===== config.mk =====
export PLATFORM = ihp-sg13g2
export DESIGN_NAME = phys_reg_free_buffer
export DESIGN_NICKNAME = d
export VERILOG_FILES = /design/src/rtl/phys_reg_free_buffer.sv
export SDC_FILE = /design/constraint.sdc
export NUM_CORES = 1
export LEC_CHECK = 0
export ABC_CLOCK_PERIOD_IN_PS = 3800
export BUFFER_PORTS_ARGS = -buffer_cell sg13g2_buf_4
export CORE_MARGIN = 24
export CORE_UTILIZATION = 60
export DETAILED_ROUTE_END_ITERATION = 6
export GPL_ROUTABILITY_DRIVEN = 0
export PLACE_DENSITY = 0.87
export RECOVER_POWER = 25
export SLEW_MARGIN = 0
export SYNTH_ARGS = -nofsm -noshare
export SYNTH_HDL_FRONTEND = slang
export SYNTH_SLANG_ARGS = --single-unit
export TNS_END_PERCENT = 1

===== constraint.sdc =====
create_clock -name CLK -period 3.8 [get_ports CLK]
set_input_delay 0.57 -clock CLK [delete_from_list [all_inputs] [get_ports CLK]]
set_output_delay 0.57 -clock CLK [all_outputs]
set_load 0.05 [all_outputs]

===== src/rtl/phys_reg_free_buffer.sv =====
// Staging FIFO between ROB commit (two free lanes per cycle) and the physical register free list.
// Optional macro PHYS_REG_FREE_BUFFER_ZERO_CHECK_EN flags tag-0 frees as protocol errors.
module phys_reg_free_buffer #(
  parameter  int FREE_BUF_DEPTH = 4,
  parameter  int TAG_W          = 6,
  localparam int IDX_W          = $clog2(FREE_BUF_DEPTH),
  localparam int CNT_W          = IDX_W + 1
) (
  input  logic                  CLK,
  input  logic                  RST,
  input  logic [1:0]            commit_free_valid,
  input  logic [1:0][TAG_W-1:0] commit_free_phys_reg_tag,
  output logic                  commit_free_ready,
  input  logic                  free_list_full,
  output logic                  enqueue_valid,
  output logic [TAG_W-1:0]      enqueue_phys_reg_tag,
  output logic [CNT_W-1:0]      buf_count,
  output logic                  DUT_error
);

  logic [TAG_W-1:0] r_mem [FREE_BUF_DEPTH];
  logic [CNT_W-1:0] r_head;
  logic [CNT_W-1:0] r_tail;
  logic             r_error;

  logic [CNT_W-1:0] w_count;
  logic [CNT_W-1:0] w_space;
  logic [CNT_W-1:0] w_tail_l1;
  logic             w_ready;
  logic [1:0]       w_tag_nz;
  logic [1:0]       w_lane_acc;
  logic [1:0]       w_n_acc;
  logic             w_ovf;
  logic             w_wr_en;
  logic             w_drain;
  logic             w_err_next;

  // Occupancy, free space and acceptance decode from registered pointers.
  always_comb begin
    w_count     = r_tail - r_head;
    w_space     = CNT_W'(FREE_BUF_DEPTH) - w_count;
    w_ready     = (w_space >= CNT_W'(2));
    w_tag_nz[0] = (commit_free_phys_reg_tag[0] != TAG_W'(0));
    w_tag_nz[1] = (commit_free_phys_reg_tag[1] != TAG_W'(0));
    w_lane_acc  = commit_free_valid & w_tag_nz & {2{w_ready}};
    w_n_acc     = {1'b0, w_lane_acc[0]} + {1'b0, w_lane_acc[1]};
    w_ovf       = (CNT_W'(w_n_acc) > w_space);
    w_wr_en     = ~RST & ~w_ovf;
    // Lane 1 lands behind lane 0 only when lane 0 actually took a slot.
    w_tail_l1   = r_tail + CNT_W'(w_lane_acc[0]);
  end

  // Drain side and externally visible status; reset forces the idle view.
  always_comb begin
    w_drain              = ~RST & (w_count != CNT_W'(0)) & ~free_list_full;
    enqueue_valid        = w_drain;
    enqueue_phys_reg_tag = r_mem[r_head[IDX_W-1:0]];
    commit_free_ready    = RST | w_ready;
    DUT_error            = r_error & ~RST;
    if (RST) begin
      buf_count = CNT_W'(0);
    end else begin
      buf_count = w_count;
    end
  end

  // Protocol error sources for next cycle's pulse.
  always_comb begin
    w_err_next = ((|commit_free_valid) & ~w_ready) | w_ovf;
`ifdef PHYS_REG_FREE_BUFFER_ZERO_CHECK_EN
    if (w_ready && ((commit_free_valid & ~w_tag_nz) != 2'b00)) begin
      w_err_next = 1'b1;
    end else begin
      w_err_next = w_err_next;
    end
`endif
  end

  // Tag storage; contents are intentionally not cleared by reset.
  always_ff @(posedge CLK) begin
    if (w_wr_en) begin
      if (w_lane_acc[0]) begin
        r_mem[r_tail[IDX_W-1:0]] <= commit_free_phys_reg_tag[0];
      end
      if (w_lane_acc[1]) begin
        r_mem[w_tail_l1[IDX_W-1:0]] <= commit_free_phys_reg_tag[1];
      end
    end
  end

  // Pointer and error-pulse state.
  always_ff @(posedge CLK) begin
    if (RST) begin
      r_head  <= CNT_W'(0);
      r_tail  <= CNT_W'(0);
      r_error <= 1'b0;
    end else begin
      r_head  <= r_head + CNT_W'(w_drain);
      r_tail  <= w_ovf ? r_tail : (r_tail + CNT_W'(w_n_acc));
      r_error <= w_err_next;
    end
  end

endmodule


==> impl.org, run 1 <==
** Run status
- The flow ran to the end, and the final reports show no timing, DRC or antenna violations.

** Pwr
- Summing internal, switching and leakage power gives 1.38 mW.
- For this design the ratio of total power to cell area is 324 nW/µm².
- Leakage power total :: 103 nW
- IR analysis of the VDD net gives a maximum drop of 0.00282 V.

** Synth
- Portion of the post-synthesis area used by sequential elements :: 41.9%
- Simple-gate share of the synthesized area :: 21.6%
- The cell count after synthesis came out at 224.
- Summing every instance area after synthesis gives 3620 µm².
- Distinct cell type count after synthesis :: 33
- Total of flip-flops plus latches after synthesis :: 31
- The average instance in the mapped netlist occupies 16.2 µm².
- Complex-gate fraction of the synthesized area :: 17.0%
- For this run, the number of Yosys warnings is 1.
- The synthesized netlist devotes 4.41% of its cell area to XOR and XNOR gates.
- By area, the combinational part of the netlist is dominated by simple AND/OR/NAND/NOR gates.
- Mux cell area share after synthesis :: 7.31%

** Clock tree
- For this design, the sink count on the clock tree is 31.
- The clock passes through at most 2 buffers.
- Post-CTS setup buffer count :: 0
- TritonCTS built the clock tree.
- Maximum level of the CTS H-tree :: 3
- Worst-path clk slew :: 40 ps
- Clock insertion delay at the later pin of the skew report :: 220 ps
- Resized cells post-CTS :: 0
- Cell at the root of the clock tree :: buf_4
- TritonCTS created 9 clock buffers.
- Post-CTS Hold Fix Bufs :: 0

** Global routing
- The number of global-route vias before repair is 1818.
- Sum of overflow across all layers after global routing :: 0
- Maximum number of pins on one net before global-route repair :: 9
- Metal2 usage in global routing :: 17.0%
- Global-route wire length before repair :: 11600 µm
- Global routing consumed, on the Metal4 layer, 0% of the routing resources.
- In this run the most used layer during global routing was Metal2.
- Global routing used 10.5% of the available Metal3 tracks.
- For this run, the total global-route usage over all layers was measured as 6.70%.
- The initial antenna violation count came to 0.

** STA
- Number of max-fanout violations in the final report :: 0
- Setup repair after global routing left no endpoint under its margin.
- Fin Clk Skew :: 5.90 ps
- Setup TNS :: 0 ps
- Shortest clock period the worst path allows after layout :: 2210 ps
- The final number of max-transition violations was 0.
- Measured slew at the worst slew-check pin :: 482 ps
- Setup violations remaining at the end of the flow were counted as 0.
- After layout, the worst path uses 58.3% of the clock period.
- Final hold analysis gives a worst-case slack of 298 ps.
- Static timing analysis puts the maximum clock frequency at 452 MHz.
- Worst slew margin relative to its limit :: 80.8%
- Final hold viol count :: 0
- Setup slack on the critical path of the routed design comes to 1590 ps.

** Hold path
- The tightest min-delay check is of the reg2reg type.

** Drt
- Number of DRC markers after the initial detailed-route iteration :: 177
- Dividing the detail-routed via count by the number of cells gives 6.07.
- Post-detailed-route wirelength per cell :: 25.1 µm
- The detail route stage leaves a number of antenna-violating nets equal to 0.
- Summed over all layers, the routed wires come to 7210 µm.
- DRC :: 0
- Initial DRT Pass Iterations :: 4
- Detailed-route via count :: 1742

** Die
- Die span in y :: 126 µm
- Number of top-level design ports :: 29
- The floorplan step defined a die boundary enclosing 15800 µm².
- The floorplan step set the die width to 126 µm.
- Initial cell density of the core :: 65.3%
- The floorplan has 19 rows.
- The flow inserted 0 tap cells.
- The region available for standard cell placement spans 5550 µm².

** Place
- Post-placement worst setup slack :: 1660 ps
- After detailed placement, the design holds a cell count of 277.
- Total placed instance area :: 4150 µm²
- Count of buffers inserted at the top-level ports :: 28
- Detailed placement ended at an HPWL of 5580 µm.

** Critical path
- Among all stages on the critical path, the largest delay is contributed by a221oi_1.
- Startpoint-to-endpoint class of the critical path :: reg2reg
- The worst setup path is launched from a register.
- Sort of element at the end of the critical path :: register
- Delay of the slowest cell on the worst path :: 410 ps
- Worst endpoint data arrival time :: 2320 ps
- Worst Path Max Fanout :: 8
- At the worst endpoint, the required time is 3900 ps.
- Ordered list of cells on the worst path :: xor2_1 -> and2_1 -> a221oi_1 -> buf_1 -> buf_1 -> nand3_1 -> and2_1 -> a21o_1

** Flow run
- MaxCap Viol Count :: 0

** Cells and area
- Relative to the synthesized area, the layout overhead comes to 18.1%.
- After the last flow step, the layout net total stands at 305.
- Final std cells w/o fill :: 287
- Fraction of final layout cells sized beyond drive strength 1 :: 14.6%
- After routing the design area is 4280 µm².
- 0 antenna diodes ended up in the layout.
- Layout Utilization :: 77.1%
- Fillers :: 256
## path summary, 6_finish.rpt
path                      end        start  slack, ps  cells past startpoint
setup / recovery  r_mem[0][1]    r_tail[2]       1590                      8
hold / removal    r_mem[1][3]  r_mem[1][3]        300                      2
setup reg to reg  r_mem[0][1]    r_tail[2]       1590                      8
hold reg to reg   r_mem[1][3]  r_mem[1][3]        300                      2
## state kept, by name, summed over array words and instances (netlist names)
| register | flops |
|---|---|
| r_error | 1 |
| r_head | 3 |
| r_mem | 24 |
| r_tail | 3 |
## synthesized netlist by cell type
cell / number / area, µm²
mux2_1: 2 / 36.3
buf_2: 8 / 72.6
a21oi_1: 6 / 54.4
buf_8: 2 / 47.2
nand4_1: 7 / 76.2
inv_1: 16 / 87.1
tiehi: 1 / 7.26
nand2_1: 12 / 87.1
nor2b_1: 5 / 45.4
buf_4: 2 / 29.0
nand3_1: 19 / 172
nor4_1: 1 / 10.9
nor3_1: 2 / 18.1
a21oi_2: 1 / 14.5
a221oi_1: 1 / 14.5
or4_1: 1 / 14.5
dfrbpq_1: 31 / 1520
mux4_1: 6 / 229
nor2_1: 14 / 102
o21ai_1: 25 / 227
and4_1: 2 / 29.0
a22oi_1: 13 / 141
or2_1: 3 / 27.2
nor4_2: 4 / 87.1
nand3b_1: 1 / 12.7
nand2b_1: 3 / 27.2
xor2_1: 4 / 58.1
and2_1: 4 / 36.3
buf_1: 5 / 36.3
and3_1: 2 / 25.4
nor2b_2: 1 / 12.7
a21o_1: 13 / 165
xnor2_1: 7 / 102
## report_power, final
part | switching [mW] | internal (mW)
clock | 0.0766 | 0.0872
sequential | 0.0530 | 0.627
combinational | 0.294 | 0.247
total | 0.423 | 0.961
## worst max-delay path, delay by kind of cell, from the launching register on
| family | cells | cell delay, ps |
|---|---|---|
| compound gates | 2 | 560 |
| xor+xnor | 1 | 160 |
| buf+inv | 2 | 430 |
| flops | 1 | 220 |
| simple gates | 3 | 720 |
## layout make-up
class | count | area [µm²] | area share, %
clock buffers | 9 | 131 | 3.05
repair buffers | 40 | 486 | 11.4
flip-flops and latches | 31 | 1520 | 35.5
clock inverters | 1 | 5.44 | 0.127
inverters | 16 | 87.1 | 2.04
tie cells | 31 | 225 | 5.26
multi-input cells | 159 | 1830 | 42.7
## routing by layer
layer | share of wire [%] | wire, µm
Metal2 | 54 | 3910
Metal3 | 42 | 3010
Metal4 | 4.1 | 294
Metal5 | 0 | 0
## logic make-up (layout without fill, tap and decap cells)
kind of cell	after synthesis	after routing
simple gates	81	81
compound gates	59	59
buf+inv	33	66
flops	31	31
xor+xnor	11	11
mux	8	8
other cells	1	31
## cells in the final DEF, fill, tap and decap left out, types with 7 or more instances in the layout
cell type and instances:
tiehi 31, o21ai_1 25, nand2_1 12, a21o_1 13, xnor2_1 7, nand4_1 7, a22oi_1 13, nand3_1 19
dfrbpq_1 31, nor2_1 14, inv_1 17, buf_4 36, buf_1 13
Power figures use the tool's default switching activity.
==> run 2: changes to the inputs <==
--- a/config.mk
+++ b/config.mk
@@ -5,13 +5,13 @@
 export SDC_FILE = /design/constraint.sdc
 export NUM_CORES = 1
 export LEC_CHECK = 0
-export ABC_CLOCK_PERIOD_IN_PS = 3800
+export ABC_CLOCK_PERIOD_IN_PS = 2000
 export BUFFER_PORTS_ARGS = -buffer_cell sg13g2_buf_4
 export CORE_MARGIN = 24
-export CORE_UTILIZATION = 60
+export CORE_UTILIZATION = 52
 export DETAILED_ROUTE_END_ITERATION = 6
 export GPL_ROUTABILITY_DRIVEN = 0
-export PLACE_DENSITY = 0.87
+export PLACE_DENSITY = 0.8
 export RECOVER_POWER = 25
 export SLEW_MARGIN = 0
 export SYNTH_ARGS = -nofsm -noshare
==> constraint.sdc (replaced) <==
create_clock -name CLK -period 2 [get_ports CLK]
set_input_delay 0.3 -clock CLK [delete_from_list [all_inputs] [get_ports CLK]]
set_output_delay 0.3 -clock CLK [all_outputs]
set_load 0.05 [all_outputs]
==> run 2 against run 1 <==
Against the previous run:
- non-clock buffer count is 3 higher
- wire length shrank 1.4%
- power up 89%
- register-to-register slack lost 1300 ps
- clock skew grew 1.7 ps
- sequential share of layout area fell by 0.060 points
- first-iteration DRC count shrank 23%
- count of clock-buffer cells in the layout did not move
- design area rose by 0.17%
- global-route usage shrank 0.67 points
- hold slack got worse by 85 ps
==> impl.org, run 2 (synthesis results as in run 1) <==
** Cells and area
- Most frequent standard cell in the layout excluding fill and tap cells :: buf_4
- Of the cells placed in the final design, the portion with a size suffix greater than 1 is 13.8%.
- From synthesis to final layout, the design area changed by 18.3%.
- Fillers :: 341
- Area used by multi-input combinational logic :: 1830 µm²
- Number of flip-flops in the largest register :: 24
- At the end of the flow the core is filled with cells to 65.0%.
- Footprint of the flip-flops and latches :: 1520 µm²
- Nets :: 308
- The top cell types in the final layout, fill and taps aside, are 34 x buf_4, 31 x dfrbpq_1, 31 x tiehi.
- Ant. Diodes :: 0

** Critical path
- Worst Path Max Fanout :: 6
- The worst setup path is of the reg2out kind.
- For the worst setup path, the data required time is 1700 ps.
- In this run the critical register-to-register path is captured at r_mem[3][4].
- The number of cells on the worst reg-to-reg path is 7.
- Register-to-Register Setup Slack :: 320 ps
- The worst setup path is captured at a primary output.
- The startpoint identified for the worst register-to-register timing path is r_head[2].
- The worst setup path is launched from a register.
- Data on the critical path arrives at its endpoint at 1480 ps.

** Place
- Post-placement worst setup slack :: 327 ps
- Sum of net half-perimeters after detailed placement :: 5570 µm
- Count of buffers inserted at the top-level ports :: 28

** Die
- The initial utilization of the core area, before any placement, comes to 55.0%.
- Well Taps :: 0
- From bottom edge to top edge, the die measures 131 µm.
- In this run the core area contains 21 standard-cell rows.
- In this run the horizontal extent of the chip is 131 µm.
- The total area inside the core boundary comes to 6590 µm².
- Die area :: 17300 µm²
- Number of top-level design ports :: 29

** STA
- Number of pins exceeding their max-slew limit in the final report :: 0
- Worst slew margin relative to its limit :: 85.2%
- The max-fanout violation count is 0.
- Derived from the worst setup path, the maximum achievable clock frequency is 562 MHz.
- Setup repair after global routing left no endpoint under its margin.
- After layout, the worst setup slack is 222 ps.
- The final-report hold violation count is 0.
- The worst path in the final design needs a cycle of 1780 ps, including I/O delays and setup.
- After routing, the total negative slack on setup checks comes to 0 ps.
- Fin Clk Skew :: 7.56 ps
- Period utilization :: 88.9%
- Hold is met by 214 ps.
- Measured slew at the worst slew-check pin :: 371 ps
- Setup violation total in the final timing report :: 0

** Clock tree
- Post-CTS Hold Fix Bufs :: 0
- After clock tree synthesis, the clock-pin slew on the worst setup and hold paths is 40 ps.
- Resized cells post-CTS :: 0
- The clock passes through at most 2 buffers.
- The clock net in this run drives a total of 31 sinks.
- In this run the number of H-tree levels came out at 3.
- In this run the clock root is driven by a buf_4.
- TritonCTS built the clock tree.
- Clock insertion delay at the later pin of the skew report :: 230 ps
- Post-CTS setup buffer count :: 0
- Total clock buffers created by CTS :: 9

** Pwr
- Clock group share of total power :: 12.1%
- Of the total power, the share spent switching nets is 30.6%.
- Switching Power :: 0.800 mW
- Sequential fraction of design power :: 49.6%
- Internal power consumption :: 1.81 mW
- Pwr Total :: 2.61 mW
- Across the VDD grid, the largest voltage drop is 0.00441 V.
- Leakage power total :: 165 nW
- For this design the ratio of total power to cell area is 610 nW/µm².
- Combinational logic is responsible for 38.4% of the overall power.

** Hold path
- The path class of the tightest hold or removal check is in2reg.
- The path with the worst hold slack has its endpoint at r_tail[0].
- Counting instances, the worst hold path has a depth of 2.
- Hold wc startpoint :: RST

** Drt
- Metal2 Routed Length :: 3720 µm
- Drt total wl :: 7100 µm
- The highest layer touched by signal routing is Metal4.
- For this run, design rule violations remaining after detail routing come to 0.
- Detailed-route via count :: 1776
- After detailed routing, the average wire length per cell comes to 24.5 µm.
- Once detail routing completed, the nets flagged for antenna violations numbered 0.
- Metal4 wire length :: 323 µm
- Ratio of routed vias to standard cells :: 6.12
- Metal3 WL :: 3060 µm
- Number of DRC markers after the initial detailed-route iteration :: 137
- The first TritonRoute pass finished after 4 iterations.

** Global routing
- For this run the aggregate overflow at the end of global routing stands at 0.
- Maximum number of pins on one net before global-route repair :: 9
- Global routing used 6.03% of the available tracks across all layers.
- Number of global-route vias before repair :: 1865
- Global-route wire length before repair :: 11600 µm
- Initial antenna violation count :: 0

** Flow run
- Across the run, the number of max-cap violations was 0.

** Run status
- The flow ran to the end, and the final reports show no timing, DRC or antenna violations.
run 2: cell count changes in the layout (fill, tap and decap cells not counted):
cell	delta
buf_1	+5
buf_4	-2
run 2: worst max-delay path by stage:
| stage | start | end | depth (start not counted) |
|---|---|---|---|
| 3_3_place_gp | r_tail[1] | r_mem[3][2] | 7 |
| 4_1_cts | r_head[1] | enqueue_valid | 6 |
| 5_1_grt | r_tail[1] | commit_free_ready | 6 |
| 2_1_floorplan | r_tail[0] | enqueue_valid | 6 |
| 6_report | r_head[2] | commit_free_ready | 6 |
| 3_5_place_dp | r_head[2] | r_mem[3][4] | 7 |
run 2: final cells by class:
cell class                 count  share of cell area [%]
clock buffer                   9                    3.05
clock inverter                 1                   0.127
inverter                      16                    2.03
multi-input combinational    159                    42.6
sequential                    31                    35.4
tie                           31                    5.25
timing repair buffer          43                    11.5
run 2: worst max-delay path, cell delays in order, from the launching register on:
cell and delay, ps:
dfrbpq_1 210, xor2_1 180, and2_1 130, a221oi_1 330, buf_1 180, or2_1 100, buf_4 130
run 2: power by group through the flow:
stage                     Combinational (mW)  Clock (mW)  Sequential [mW]
final                                   1.00       0.315             1.30
after global routing                    1.09       0.349             1.32
after CTS                               1.03       0.322             1.30
after detailed placement                1.02           0             1.31
after global placement                  1.01           0             1.30
after floorplan                        0.793           0             1.26
run 2: layer usage:
layer	GRT usage (%)	vias to the layer above
Metal5	0	-
Metal4	0	0
Metal3	9.48	71
Metal2	15.3	775
Metal1	-	930
run 2: metrics by stage:
stage               instance area, µm²  instances
floorplan                         3840        254
global placement                  4170        280
detailed placement                4170        280
CTS                               4310        290
global route                      4290        290
finish                            4290        290
